**src/rtl/tt_seq_pkg.sv**
```systemverilog
// Shared definitions for the truth-table sequencer.
// Holds the controller state encoding, the sweep geometry and the
// settle-timer width used by truth_table_sequencer and tt_settle_timer.
package tt_seq_pkg;

    localparam int unsigned ROWS          = 16;
    localparam int unsigned IN_W          = 4;
    localparam int unsigned OUT_W_DEFAULT = 10;
    localparam int unsigned TIMER_W       = 8;

    localparam logic [IN_W-1:0] LAST_ROW = IN_W'(ROWS - 1);

    typedef enum logic [2:0] {
        IDLE,
        APPLY,
        SETTLE,
        PRESENT,
        DONE
    } state_e;

endpackage

```
**src/rtl/tt_settle_timer.sv**
```systemverilog
// Settle timer: 8-bit load/decrement down-counter with a zero flag.
// Ports:
//   clk        rising-edge clock
//   rst        synchronous active-high reset (count -> 0)
//   load_i     load load_val_i (has priority over dec_i)
//   load_val_i value to load
//   dec_i      decrement by one; holds at zero
//   zero_o     count is zero
module tt_settle_timer
    import tt_seq_pkg::*;
(
    input  logic               clk,
    input  logic               rst,
    input  logic               load_i,
    input  logic [TIMER_W-1:0] load_val_i,
    input  logic               dec_i,
    output logic               zero_o
);

    logic [TIMER_W-1:0] cnt_q, cnt_d;

    always_comb begin
        cnt_d = cnt_q;
        if (load_i) begin
            cnt_d = load_val_i;
        end else if (dec_i && (cnt_q != '0)) begin
            cnt_d = cnt_q - TIMER_W'(1);
        end
    end

    always_ff @(posedge clk) begin
        if (rst) begin
            cnt_q <= '0;
        end else begin
            cnt_q <= cnt_d;
        end
    end

    assign zero_o = (cnt_q == '0);

endmodule

```
**src/rtl/truth_table_sequencer.sv**
```systemverilog
// Truth-table sequencer: walks the 16 combinations of {w,x,y,z}, holds each
// for SETTLE_CYCLES clocks, samples the breadboard results r_in and emits
// one captured row per combination on a valid/ready stream.
// Ports:
//   clk, rst          clock and synchronous active-high reset
//   start             begin a sweep (sampled only when idle)
//   busy              sweep in progress (APPLY..DONE)
//   w, x, y, z        breadboard stimulus, w = MSB of the row number
//   r_in              breadboard results
//   row_valid/ready   captured-row handshake
//   row_index         row number 0..15
//   row_inputs        {w,x,y,z} applied for the row
//   row_outputs       r_in sampled at the end of settle
//   done              one-cycle pulse after row 15 is accepted
module truth_table_sequencer
    import tt_seq_pkg::*;
#(
    parameter int unsigned SETTLE_CYCLES = 6,
    parameter int unsigned OUT_W         = OUT_W_DEFAULT
) (
    input  logic             clk,
    input  logic             rst,
    input  logic             start,
    output logic             busy,
    output logic             w,
    output logic             x,
    output logic             y,
    output logic             z,
    input  logic [OUT_W-1:0] r_in,
    output logic             row_valid,
    input  logic             row_ready,
    output logic [IN_W-1:0]  row_index,
    output logic [IN_W-1:0]  row_inputs,
    output logic [OUT_W-1:0] row_outputs,
    output logic             done
);

    // Timer reaches zero on the last settle cycle, so it starts at S-1.
    localparam logic [TIMER_W-1:0] SETTLE_LOAD = TIMER_W'(SETTLE_CYCLES - 1);

    state_e             state_q, state_d;
    logic [IN_W-1:0]    idx_q, idx_d;
    logic [IN_W-1:0]    stim_q, stim_d;
    logic [IN_W-1:0]    row_idx_q, row_idx_d;
    logic [IN_W-1:0]    row_in_q, row_in_d;
    logic [OUT_W-1:0]   row_out_q, row_out_d;
    logic               timer_load;
    logic               timer_dec;
    logic               timer_zero;

    tt_settle_timer u_timer (
        .clk        (clk),
        .rst        (rst),
        .load_i     (timer_load),
        .load_val_i (SETTLE_LOAD),
        .dec_i      (timer_dec),
        .zero_o     (timer_zero)
    );

    always_comb begin
        state_d    = state_q;
        idx_d      = idx_q;
        stim_d     = stim_q;
        row_idx_d  = row_idx_q;
        row_in_d   = row_in_q;
        row_out_d  = row_out_q;
        timer_load = 1'b0;
        timer_dec  = 1'b0;

        case (state_q)
            IDLE: begin
                idx_d = '0;
                if (start) begin
                    state_d = APPLY;
                end
            end
            APPLY: begin
                stim_d     = idx_q;
                timer_load = 1'b1;
                state_d    = SETTLE;
            end
            SETTLE: begin
                if (timer_zero) begin
                    row_idx_d = idx_q;
                    row_in_d  = idx_q;
                    row_out_d = r_in;
                    state_d   = PRESENT;
                end else begin
                    timer_dec = 1'b1;
                end
            end
            PRESENT: begin
                if (row_ready) begin
                    if (idx_q == LAST_ROW) begin
                        state_d = DONE;
                    end else begin
                        idx_d   = idx_q + IN_W'(1);
                        state_d = APPLY;
                    end
                end
            end
            DONE: begin
                state_d = IDLE;
            end
            default: begin
                state_d = IDLE;
            end
        endcase
    end

    always_ff @(posedge clk) begin
        if (rst) begin
            state_q   <= IDLE;
            idx_q     <= '0;
            stim_q    <= '0;
            row_idx_q <= '0;
            row_in_q  <= '0;
            row_out_q <= '0;
        end else begin
            state_q   <= state_d;
            idx_q     <= idx_d;
            stim_q    <= stim_d;
            row_idx_q <= row_idx_d;
            row_in_q  <= row_in_d;
            row_out_q <= row_out_d;
        end
    end

    // Row valid is exactly the PRESENT state, which also keeps it
    // mutually exclusive with done.
    assign row_valid   = (state_q == PRESENT);
    assign done        = (state_q == DONE);
    assign busy        = (state_q != IDLE);
    assign w           = stim_q[3];
    assign x           = stim_q[2];
    assign y           = stim_q[1];
    assign z           = stim_q[0];
    assign row_index   = row_idx_q;
    assign row_inputs  = row_in_q;
    assign row_outputs = row_out_q;

endmodule

```
**config.mk**
```make
export PLATFORM = asap7
export DESIGN_NAME = truth_table_sequencer
export DESIGN_NICKNAME = d
export VERILOG_FILES = /design/src/rtl/tt_seq_pkg.sv /design/src/rtl/tt_settle_timer.sv /design/src/rtl/truth_table_sequencer.sv
export SDC_FILE = /design/constraint.sdc
export NUM_CORES = 1
export LEC_CHECK = 0
export ABC_CLOCK_PERIOD_IN_PS = 191
export BUFFER_PORTS_ARGS = -buffer_cell BUFx2_ASAP7_75t_R
export CAP_MARGIN = 30
export CELL_PAD_IN_SITES_DETAIL_PLACEMENT = 1
export CELL_PAD_IN_SITES_GLOBAL_PLACEMENT = 2
export CORE_MARGIN = 2
export CORE_UTILIZATION = 31
export CORNER = BC
export CTS_CLUSTER_DIAMETER = 30
export DETAILED_ROUTE_END_ITERATION = 8
export GPL_ROUTABILITY_DRIVEN = 0
export GPL_TIMING_DRIVEN = 1
export PLACE_DENSITY = 0.84
export SYNTH_ARGS = -nofsm -noshare
export SYNTH_HDL_FRONTEND = slang
export SYNTH_SLANG_ARGS = --single-unit
```
**constraint.sdc**
```tcl
# times in ps, capacitances in fF
create_clock -name clk -period 191 [get_ports clk]
set_clock_uncertainty 15 [all_clocks]
set_input_delay 9.55 -clock clk [delete_from_list [all_inputs] [get_ports clk]]
set_output_delay 9.55 -clock clk [all_outputs]
set_load 0.5 [all_outputs]
```
# [Yosys cells after proc, flatten, opt, wreduce, memory -nomap -nowiden]
# Index checks and enable logic that the tools add are counted.
[word_totals] register_bits=33 output_inout_bits=25
[op_classes] addsub=2 eq_ne=9 mux=13 reduce_logical=11
[ops] operator="$mux 3" count=6
[ops] operator="$pmux 3 s4" count=1
[ops] operator="$logic_not 8->1" count=1
[ops] operator="$mux 4" count=2
[ops] operator="$pmux 4 s2" count=1
[ops] operator="$reduce_bool 8->1" count=1
[ops] operator="$sub 8x1->8 const B" count=1
[ops] operator="$eq 3x2->1 const B" count=2
[ops] operator="$ne 2x2->1 const B" count=3
[ops] operator="$reduce_and 3->1" count=2
[ops] operator="$add 4x1->4 const B" count=1
[ops] operator="$eq 4x4->1 const B" count=1
[ops] operator="$reduce_bool 2->1" count=2
[ops] operator="$eq 3x1->1 const B" count=1
[ops] operator="$eq 3x3->1 const B" count=1
[ops] operator="$logic_not 3->1" count=1
[ops] operator="$mux 1" count=3
[ops] operator="$reduce_bool 3->1" count=1
[ops] operator="$ne 2x1->1 const B" count=1
[ops] operator="$reduce_and 2->1" count=1
[ops] operator="$reduce_or 2->1" count=1
[ops] operator="$logic_and 1x1->1" count=1

# [Depth between registers and ports, before layout]
# Gate-level depths: netlist of run 1.
[depth] depth_word=6 mapped_depth=6 depth_no_buf=4

# [Modules after synthesis]
# A second synthesis of run 1 with hierarchy kept.
[unflattened] hier_cells=205 hier_area_um2=25.428
[modules_own_cells] mod="truth_table_sequencer" instances=1 cells_each=141 area_per_inst_um2=17.292 seq_area_each_um2=7.290
[modules_own_cells] mod="tt_settle_timer" instances=1 cells_each=64 area_per_inst_um2=8.136 seq_area_each_um2=2.333

# [Worst setup path before layout of run 1]
# No wires, ideal clock.
[synth_path] kind="register to register" startpoint="reg u_timer.cnt_q[0]" endpoint="reg row_out_q[1], in the netlist row_outputs[1]" setup_ps=15.2 t_arrival_ps=163.9 required_time_ps=160.8 setup_slack_ps=-3.1 stages_incl_launch_ff=7 path_buffers=2 path_cell_list="DFFHQNx1 -> BUFx6f -> AND4x2 -> AND4x2 -> BUFx6f -> OR2x2 -> OA211x2"
[synth_via] elab_chain_cells=2
[synth_lines] element="start, declared" line="tt_settle_timer.sv:20" source="logic [TIMER_W-1:0] cnt_q, cnt_d;"
[synth_lines] element="start signal, assigned" line="tt_settle_timer.sv:35" source="cnt_q <= cnt_d;"
[synth_lines] element="$logic_not 8->1" line="tt_settle_timer.sv:39" source="assign zero_o = (cnt_q == '0);"
[synth_lines] element="$reduce_and 2->1 (no source line)"
[synth_lines] element="end signal, assigned" line="truth_table_sequencer.sv:125" source="row_out_q <= row_out_d;"
[synth_lines] element="end, declared" line="truth_table_sequencer.sv:46" source="logic [OUT_W-1:0] row_out_q, row_out_d;"
# No other way between the ends.
# A chain may end at the register's enable or synchronous reset.

# [Worst setup path after layout of run 1]
[layout_path] startpoint="reg u_timer.cnt_q[2]" endpoint="reg row_in_q[1], in the netlist row_inputs[1]"
[layout_via] elab_chain_cells=2
[layout_lines] element="$logic_not 8->1" line="tt_settle_timer.sv:39"
[layout_lines] element="$reduce_and 2->1 (no source line)"
[layout_lines] element="end signal, assigned" line="truth_table_sequencer.sv:124" source="row_in_q <= row_in_d;"
[layout_lines] element="end, declared" line="truth_table_sequencer.sv:45" source="logic [IN_W-1:0] row_in_q, row_in_d;"
# No other way between the ends.

==> qor.yml, run 1 <==
clock_tree:
  numCtsBuffers: 5
  htreeDepth: 2
  clock-sinks: 33
  cts_tree: "built"
  post_cts_resized: 0
  clk_pin_slew_ps: 24
  cts-root-buf: "BUFx2"
  clk_path_buf_depth: 2
  cts_post_setup_buffers_inserted: 0
  clk_latency_ps: 38
floorplanning:
  row_count: 31
  io_pins: 39
  dieArea_um2: 163
  chipWidth_um: 12.8
  die_h_um: 12.8
  initial_utilization_pct: 32.6
  core_um2: 72.8
sta:
  fin_crit_sh_pct: 98.7
  setup_viol: 0
  hold_violations: 0
  tns_ps: 0
  fin_hold_ws_ps: 5.38
  max_slew_margin_pct: 76.2
  slew_violations: 0
  layout_min_cycle_time_ps: 189
  timing.fmax_mhz: 5300
  worst_pin_slew_ps: 76.1
  rsz0062_at_grt: "true"
grt:
  overflow: 0
  grt_pass1_vias: 1904
  grt_use_total_pct: 4.11
  grt_pass1_wl_um: 884
  grt_max_degree: 16
layout:
  final_cell_mix: "BUFx2 (80), DFFHQNx1 (33), INVx1 (23), OA211x2 (20), BUFx3 (20)"
  instances_no_fill: 336
  mostFrequentLayoutCell: "BUFx2"
  fillerInstances: 495
  post_route_cells_drive_above_1_share_pct: 59.5
  syn2layout_area_growth_pct: 36.5
  nets: 287
  stdcell_area_um2: 32.4
  antenna_cells: 0
route:
  detail_route.wirelength_um: 550
  m2_length_um: 225
  num_vias: 1915
  routedWlPerCell_um: 1.64
  viasPerCell: 5.70
  drtIter0Drc: 21
  drc: 0
  m3WireLength_um: 263
  dr_wl_m4_um: 41
  routed.top_layer: "M5"
  ant_nets: 0
  drt_pre_antenna_iters: 2
synth:
  synth.area.top_cells: "DFFHQNx1 (41%), OA211x2 (9.8%), OR2x2 (5.2%)"
  syn_inst: 186
  synth_top_area_share_pct: 40.5
  synth_top_cell_by_area: "DFFHQNx1"
  syn_area_um2: 23.8
  syn_area_per_cell_um2: 0.128
  yosysUniqueCellTypes: 31
  synth-seq-cells: 33
  ys_seq_area_share_pct: 40.5
  synth_nets: 200
  synth_warnings: 1
run:
  cap_violations: 0
place:
  dp_hpwl_um: 415
  placed_cells: 292
  portBuffers: 38
  placed_cell_area_um2: 28.9
pwr:
  totalPowerFinal_mw: 0.874
  vdd_drop_max_v: 0.00473
  p_per_area_mw_per_mm2: 26900
  leakage_nw: 22.0
critical_path:
  cp.required_ps: 206
  critPathLaunchType: "flop"
  endpoint_kind: "flop"
  crit_type: "reg -> reg"
  crit_arrival_ps: 204
  crit_fanout: 15
status:
  status: "completed"
min_path:
  hold_path_class: "in -> reg"
==> final timing paths <==
kind | slack (ps) | start | to | cells after the start
max | 2 | u_timer.cnt_q[2]$_SDFFE_PP0P_ | row_inputs[1]$_SDFFE_PP0P_ | 4
min | 5 | row_ready | idx_q[1]$_SDFFE_PP0P_ | 4
max reg2reg | 2 | u_timer.cnt_q[2]$_SDFFE_PP0P_ | row_inputs[1]$_SDFFE_PP0P_ | 4
min reg2reg | 32 | u_timer.cnt_q[3]$_SDFFE_PP0P_ | u_timer.cnt_q[3]$_SDFFE_PP0P_ | 2
==> per-layer routing <==
metal	vias to the layer above	global-route usage, %
M4	23	1.74
M5	0	1.19
M2	1020	8.75
M3	77	8.30
M6	0	0
M7	-	0
M1	795	-
==> synthesized netlist by cell type <==
cell type and instances:
DFFHQNx1 33, INVx1 23, OA211x2 20, OR2x2 14, BUFx2 11, NAND2x1 11, INVx4 8, AND3x1 7
OA21x2 7, OR3x1 7, AND2x2 5, NOR2x1 5, AO21x1 4, AOI21x1 4, OR4x1 4, AND4x1 3
AND4x2 3, BUFx6f 2, NAND3x1 2, OAI21x1 2, AND3x4 1, AND5x1 1, AO22x1 1, AO31x2 1
AO32x1 1, AOI211x1 1, BUFx3 1, INVx2 1, NOR3x1 1, OR5x1 1, XNOR2x2 1
==> report_power, final <==
group          switching [mW]  internal, mW  leakage, nW  total [mW]
Clock                  0.0890         0.112        0.718       0.201
Combinational           0.140         0.183         15.9       0.323
Sequential             0.0254         0.325         5.40       0.350
==> critical path, cell delays in order (launching register included) <==
cell and delay [ps]:
DFFHQNx1 45, AND4x2 34, AND4x2 44, OR2x2 21, OA211x2 19
==> area by class of cell <==
type | instances | area, um2 | share of cell area [%]
timing repair buffer | 94 | 7.14 | 22.0
clock buffer | 8 | 0.904 | 2.79
inverter | 32 | 1.76 | 5.44
multi-input combinational | 107 | 11.2 | 34.5
sequential | 33 | 9.62 | 29.7
tap | 62 | 1.81 | 5.58
==> cells by family after synthesis <==
kind of cell | Yosys count | synth area share, %
AND/OR/NAND/NOR | 65 | 26.4
buffers and inverters | 46 | 12.4
AO/OA/AOI/OAI | 41 | 20.0
flip-flops | 33 | 40.5
XOR/XNOR | 1 | 0.675
==> what timing repair did <==
action,4_1_cts,5_1_grt
endpoints found under the setup margin,0,13
hold buffers,36,0
endpoints found under the hold margin,14,0
==> sequential cells by signal, summed over array words and instances, names as in the netlist <==
| signal | cells |
|---|---|
| row_outputs | 10 |
| stim_q | 4 |
| u_timer.cnt_q | 8 |
| state_q | 3 |
| idx_q | 4 |
| row_inputs | 4 |
==> through the flow <==
| step | worst slack (ps) | util (%) |
|---|---|---|
| finish | 2.49 | 44.6 |
| global placement | 3.33 | 39.7 |
| floorplan | -2.86 | - |
| detailed placement | 1.35 | 39.7 |
| CTS | 3.53 | 44.6 |
| global route | -1.56 | 44.6 |
No activity file was read; power rests on OpenSTA's default activity.
==> run 2, diff against run 1 <==
--- a/config.mk
+++ b/config.mk
@@ -6,18 +6,18 @@
 export NUM_CORES = 1
 export LEC_CHECK = 0
 export ABC_CLOCK_PERIOD_IN_PS = 191
-export BUFFER_PORTS_ARGS = -buffer_cell BUFx2_ASAP7_75t_R
 export CAP_MARGIN = 30
 export CELL_PAD_IN_SITES_DETAIL_PLACEMENT = 1
 export CELL_PAD_IN_SITES_GLOBAL_PLACEMENT = 2
 export CORE_MARGIN = 2
-export CORE_UTILIZATION = 31
+export CORE_UTILIZATION = 35
 export CORNER = BC
 export CTS_CLUSTER_DIAMETER = 30
 export DETAILED_ROUTE_END_ITERATION = 8
+export DONT_BUFFER_PORTS = 1
 export GPL_ROUTABILITY_DRIVEN = 0
 export GPL_TIMING_DRIVEN = 1
-export PLACE_DENSITY = 0.84
+export PLACE_DENSITY = 0.83
 export SYNTH_ARGS = -nofsm -noshare
 export SYNTH_HDL_FRONTEND = slang
 export SYNTH_SLANG_ARGS = --single-unit
==> run 2 against run 1 <==
  * Combinational power down 7.7%
  * Clock power decreased by 23%
  * First-iteration DRC count grew to 3.1 times the previous value
  * Via count fell by 2.5%
  * Power decreased by 8.2%
  * Maximum frequency is 0.87% higher
  * Sequential share of layout area up 2.1 points
  * Cell count down 9.2%
  * Critical endpoint is now idx_q[2]$_SDFFE_PP0P_
==> qor.yml, run 2 (synthesized netlist as in run 1, its figures left out) <==
sta:
  hold_violations: 0  # unchanged
  fin_hold_ws_ps: 0.764  # was 5.38 ps
  tns_ps: 0  # unchanged
  max_slew_margin_pct: 62.4  # was 76.2%
  slew_violations: 0  # unchanged
  fin_crit_sh_pct: 97.8  # was 98.7%
  layout_min_cycle_time_ps: 187  # was 189 ps
  setup_viol: 0  # unchanged
  rsz0062_at_grt: "false"  # was true
  timing.fmax_mhz: 5350  # was 5300 MHz
  worst_pin_slew_ps: 120  # was 76.1 ps
route:
  m2_length_um: 226  # was 225 um
  routedWlPerCell_um: 1.91  # was 1.64 um
  ant_nets: 0  # unchanged
  drt_pre_antenna_iters: 3  # was 2
  drc: 0  # unchanged
  drtIter0Drc: 65  # was 21
  num_vias: 1867  # was 1915
  detail_route.wirelength_um: 582  # was 550 um
  m3WireLength_um: 288  # was 263 um
  dr_wl_m4_um: 54  # was 41 um
  viasPerCell: 6.12  # was 5.70
floorplanning:
  io_pins: 39  # unchanged
  dieArea_um2: 150  # was 163 um2
  initial_utilization_pct: 37.2  # was 32.6%
  die_h_um: 12.2  # was 12.8 um
  row_count: 29  # was 31
  chipWidth_um: 12.2  # was 12.8 um
  core_um2: 63.8  # was 72.8 um2
layout:
  fillerInstances: 439  # was 495
  syn2layout_area_growth_pct: 27.7  # was 36.5%
  mostFrequentLayoutCell: "BUFx2"  # unchanged
  antenna_cells: 0  # unchanged
  final_cell_mix: "BUFx2 (53), DFFHQNx1 (33), INVx1 (23), OA211x2 (20), BUFx3 (19)"  # was BUFx2 (80), DFFHQNx1 (33), INVx1 (23), OA211x2 (20), BUFx3 (20)
  instances_no_fill: 305  # was 336
  stdcell_area_um2: 30.3  # was 32.4 um2
  post_route_cells_drive_above_1_share_pct: 55.1  # was 59.5%
  largest_reg_flops: 10  # unchanged
  nets: 262  # was 287
clock_tree:
  cts_tree: "built"  # unchanged
  clock-sinks: 33  # unchanged
  clk_pin_slew_ps: 21  # was 24 ps
  htreeDepth: 2  # unchanged
  numCtsBuffers: 5  # unchanged
  clk_path_buf_depth: 2  # unchanged
  cts-root-buf: "BUFx2"  # unchanged
  clk_latency_ps: 37  # was 38 ps
min_path:
  min-delay-start: "r_in[6]"  # was row_ready
  hold_path_class: "in -> reg"  # unchanged
critical_path:
  endpoint_kind: "flop"  # unchanged
  crit_type: "reg -> reg"  # unchanged
  crit_arrival_ps: 208  # was 204 ps
  critPathLaunchType: "flop"  # unchanged
  worstReg2RegStart: "state_q[0]$_SDFFE_PP0P_"  # was u_timer.cnt_q[2]$_SDFFE_PP0P_
  critPathLaunch: "state_q[0]$_SDFFE_PP0P_"  # was u_timer.cnt_q[2]$_SDFFE_PP0P_
  crit_fanout: 7  # was 15
  cp.required_ps: 213  # was 206 ps
grt:
  overflow: 0  # unchanged
  grt_max_degree: 28  # was 16
  grt_pass1_wl_um: 900  # was 884 um
  grt_pass1_vias: 1806  # was 1904
  grt_use_total_pct: 4.62  # was 4.11%
place:
  dp_hpwl_um: 403  # was 415 um
  placed_cell_area_um2: 25.9  # was 28.9 um2
  placed_cells: 248  # was 292
  portBuffers: 0  # was 38
run:
  cap_violations: 0  # unchanged
status:
  status: "completed"  # unchanged
pwr:
  vdd_drop_max_v: 0.00462  # was 0.00473 V
  leakage_nw: 20.4  # was 22.0 nW
  p_per_area_mw_per_mm2: 26500  # was 26900 mW/mm2
## run 2: cell types whose count changed in the layout (fill, tap and decap cells not counted)
cell / previous run / this run
NAND2x2: 0 / 1
BUFx3: 20 / 19
NAND2x1: 11 / 10
BUFx2: 80 / 53
BUFx6f: 0 / 1
AND4x1: 3 / 4
BUFx12: 2 / 1
## run 2: final timing paths
path	slack (ps)	cells past startpoint	endpoint
max	4	6	idx_q[2]$_SDFFE_PP0P_
min reg2reg	34	2	u_timer.cnt_q[3]$_SDFFE_PP0P_
max reg2reg	4	6	idx_q[2]$_SDFFE_PP0P_
min	0.8	4	row_outputs[6]$_SDFFE_PP0P_
## run 2: final cells by class
class	instances	area (um2)	area share, %
timing repair buffer	68	5.31	17.5
sequential	33	9.62	31.7
multi-input combinational	108	11.3	37.4
inverter	32	1.76	5.82
tap	58	1.69	5.58
clock buffer	6	0.598	1.97
## run 2: report_power, final
group          switching, mW  leakage [nW]  total, mW  internal [mW]
combinational          0.140          14.6      0.298          0.159
clock                 0.0836         0.446      0.154         0.0706
sequential            0.0253          5.40      0.350          0.325
## run 2: metrics by stage
step           power (mW)  utilization (%)  setup WS (ps)
2_1_floorplan       0.600                -          -2.86
3_3_place_gp        0.621             40.6           5.18
3_5_place_dp        0.629             40.6           1.46
4_1_cts             0.798             47.0           3.33
5_1_grt             0.832             47.5           1.05
6_report            0.802             47.5           4.12
## run 2: metal layers
layer  up-vias  track usage, %  part of all wire (%)
M7           -               0                     0
M6           0               0                     0
M5           0            1.09                   2.1
M4          20            2.31                   9.3
M3          87            9.38                    49
M2        1014            9.60                    39
M1         746               -                     -
## run 2: repair_timing
action                                  CTS  global route
hold buffers                             48             0
gates resized for setup                   0             1
setup buffers                             0             2
hold endpoints to repair                 17             0
endpoints found under the setup margin    0             9
## run 2: critical path, cell delays in order, from the launching register on
cell and delay, ps:
DFFHQNx1 45, BUFx3 22, NOR2x1 16, AND4x1 34
BUFx2 20, NOR2x1 11, OA211x2 23
==> run 3, diff against run 2 <==
--- a/config.mk
+++ b/config.mk
@@ -17,7 +17,9 @@
 export DONT_BUFFER_PORTS = 1
 export GPL_ROUTABILITY_DRIVEN = 0
 export GPL_TIMING_DRIVEN = 1
-export PLACE_DENSITY = 0.83
+export PLACE_DENSITY = 0.84
 export SYNTH_ARGS = -nofsm -noshare
 export SYNTH_HDL_FRONTEND = slang
+export SYNTH_HIERARCHICAL = 1
+export SYNTH_MINIMUM_KEEP_SIZE = 0
 export SYNTH_SLANG_ARGS = --single-unit
==> run 3 against run 2 <==
  * The run now ends with setup timing unresolved
  * Global-route usage fell by 0.12 points
  * Cell count rose by 6.2%
  * Register-to-register slack got worse by 14 ps
  * Via count rose by 3.8%
  * First-iteration DRC count fell by 37%
  * Die area rose by 4.7%
  * Critical path depth rose by 2
  * Non-clock buffer count fell by 6
  * Setup slack got worse by 14 ps
  * Clock-buffer cell count rose by 1
  * Sequential share of layout area fell by 1.4 points
  * Critical path type unchanged
==> qor.yml, run 3 <==
floorplanning:
  row_count: 30  # was 29
  die_h_um: 12.5  # was 12.2 um
  chipWidth_um: 12.5  # was 12.2 um
  core_um2: 68.2  # was 63.8 um2
  initial_utilization_pct: 37.3  # was 37.2%
  io_pins: 39  # unchanged
  dieArea_um2: 157  # was 150 um2
route:
  num_vias: 1938  # was 1867
  detail_route.wirelength_um: 570  # was 582 um
  drt_pre_antenna_iters: 2  # was 3
  drtIter0Drc: 41  # was 65
  ant_nets: 0  # unchanged
  viasPerCell: 5.98  # was 6.12
  drc: 0  # unchanged
  routedWlPerCell_um: 1.76  # was 1.91 um
clock_tree:
  htreeDepth: 2  # unchanged
  cts_tree: "built"  # unchanged
  clock-sinks: 33  # unchanged
  clk_path_buf_depth: 2  # unchanged
  numCtsBuffers: 5  # unchanged
  clk_pin_slew_ps: 24  # was 21 ps
  clk_latency_ps: 38  # was 37 ps
  cts-root-buf: "BUFx2"  # unchanged
synth:
  syn_area_per_cell_um2: 0.124  # was 0.128 um2
  synth_top_area_share_pct: 37.8  # was 40.5%
  ys.flop_type: "DFFHQNx1"  # unchanged
  synthArstFlopShare_pct: 0  # unchanged
  synth.area.top_cells: "DFFHQNx1 (38%), OA211x2 (11%), INVx1 (6.2%)"  # was DFFHQNx1 (41%), OA211x2 (9.8%), OR2x2 (5.2%)
  synth-seq-cells: 33  # unchanged
  ys_seq_area_share_pct: 37.8  # was 40.5%
  synth_top_cell_by_area: "DFFHQNx1"  # unchanged
  synth_top_cells_by_count: "INVx1 (36), DFFHQNx1 (33), OA211x2 (24), NAND2x1 (13), OR2x2 (12)"  # was DFFHQNx1 (33), INVx1 (23), OA211x2 (20), OR2x2 (14)
  syn_area_um2: 25.4  # was 23.8 um2
  synth_warnings: 33  # was 1
  syn_inst: 205  # was 186
  yosysUniqueCellTypes: 34  # was 31
  yosysMostFrequentCell: "INVx1"  # was DFFHQNx1
critical_path:
  crit_arrival_ps: 216  # was 208 ps
  crit_fanout: 4  # was 7
  reg2reg_slack_ps: -10  # was 4 ps
  crit_type: "reg -> reg"  # unchanged
  endpoint_kind: "flop"  # unchanged
  cp.required_ps: 207  # was 213 ps
  critPathLaunchType: "flop"  # unchanged
pwr:
  p_per_area_mw_per_mm2: 31400  # was 26500 mW/mm2
  leakage_nw: 21.4  # was 20.4 nW
  vdd_drop_max_v: 0.00646  # was 0.00462 V
sta:
  layout_min_cycle_time_ps: 201  # was 187 ps
  fin_hold_ws_ps: 3.03  # was 0.764 ps
  max_slew_margin_pct: 86.3  # was 62.4%
  worst_pin_slew_ps: 43.8  # was 120 ps
  slew_violations: 0  # unchanged
  rsz0062_at_grt: "true"  # was false
  hold_violations: 0  # unchanged
  setup_slack_ps: -9.52  # was 4.12 ps
  fin_crit_sh_pct: 105  # was 97.8%
  timing.fmax_mhz: 4990  # was 5350 MHz
  setup_viol: 17  # was 0
layout:
  final_cell_mix: "BUFx2 (39), INVx1 (33), DFFHQNx1 (29), OA211x2 (24), BUFx3 (24)"  # was BUFx2 (53), DFFHQNx1 (33), INVx1 (23), OA211x2 (20), BUFx3 (19)
  syn2layout_area_growth_pct: 25.4  # was 27.7%
  largest_reg_flops: 10  # unchanged
  fin_util_pct: 46.7  # was 47.5%
  fillerInstances: 482  # was 439
  antenna_cells: 0  # unchanged
  instances_no_fill: 324  # was 305
  mostFrequentLayoutCell: "BUFx2"  # unchanged
  post_route_cells_drive_above_1_share_pct: 51.9  # was 55.1%
  nets: 277  # was 262
place:
  dp_hpwl_um: 413  # was 403 um
  placed_cells: 280  # was 248
  portBuffers: 0  # unchanged
grt:
  grt_use_total_pct: 4.50  # was 4.62%
  overflow: 0  # unchanged
  grt_max_degree: 19  # was 28
  grt_pass1_vias: 1887  # was 1806
  grt_pass1_wl_um: 898  # was 900 um
run:
  cap_violations: 0  # unchanged
min_path:
  hold_path_class: "in -> reg"  # unchanged
status:
  violations: "setup timing"
  status: "complete, but fails checks"  # was completed
## run 3: area by class of cell
class                   count  area [um2]  area share, %
tie cells                   9       0.394           1.23
clock buffers               7       0.554           1.74
well taps                  60        1.75           5.49
multi-input cells         115        12.5           39.3
clock inverters             1      0.0729          0.229
flip-flops and latches     33        9.68           30.4
inverters                  37        1.68           5.26
repair buffers             62        5.23           16.4
## run 3: metal layers
metal	routed length, um	GRT usage [%]
M5	16	1.33
M7	0	0
M4	65	2.51
M2	225	9.60
M3	263	8.58
M6	0	0
## run 3: timing repair
item / CTS / global route
hold buffers: 32 / 1
hold endpoints to repair: 24 / 1
endpoints found under the setup margin: 18 / 20
pin swaps: 4 / 0
setup buffers: 3 / 0
resized for setup: 1 / 2
## run 3: kinds of logic after synthesis
family | Yosys count | synth area share, %
compound gates | 51 | 23.8
simple gates | 63 | 24.3
buf+inv | 55 | 13.1
other cells | 2 | 0.344
flops | 33 | 37.8
xor+xnor | 1 | 0.631
## run 3: worst max-delay path, stage by stage, from the launching register on
cell,delay [ps]
DFFHQNx2,45
AND4x2,17
AND2x4,15
OR3x1,24
INVx2,11
INVx2,9
AOI21x1,17
AND3x1,19
OA211x2,19
## run 3: report_power, final
group	switching, mW	internal (mW)	total, mW
registers	0.0242	0.347	0.371
logic	0.224	0.255	0.480
clock network	0.0924	0.0573	0.150
## run 3: per-stage QoR
stage	TNS, ps	power (mW)	worst slack (ps)	instance area, um2
floorplan	-347	0.766	-27.8	26.1
global placement	-102	0.829	-9.66	28.4
detailed placement	-130	0.832	-13.0	28.4
CTS	-50.8	1.00	-10.2	31.7
global route	-149	1.04	-15.1	31.9
finish	-46.1	1.00	-9.52	31.9
## run 3: final timing paths
kind	from	to	cells after the start
worst min-delay path	r_in[0]	row_outputs[0]$_SDFFE_PP0P_	4
worst max-delay path	u_timer/cnt_q[4]$_SDFFE_PP0P_	u_timer/cnt_q[5]$_SDFFE_PP0P_	8
worst min register to register	row_outputs[9]$_SDFFE_PP0P_	row_outputs[9]$_SDFFE_PP0P_	2
worst max register to register	u_timer/cnt_q[4]$_SDFFE_PP0P_	u_timer/cnt_q[5]$_SDFFE_PP0P_	8
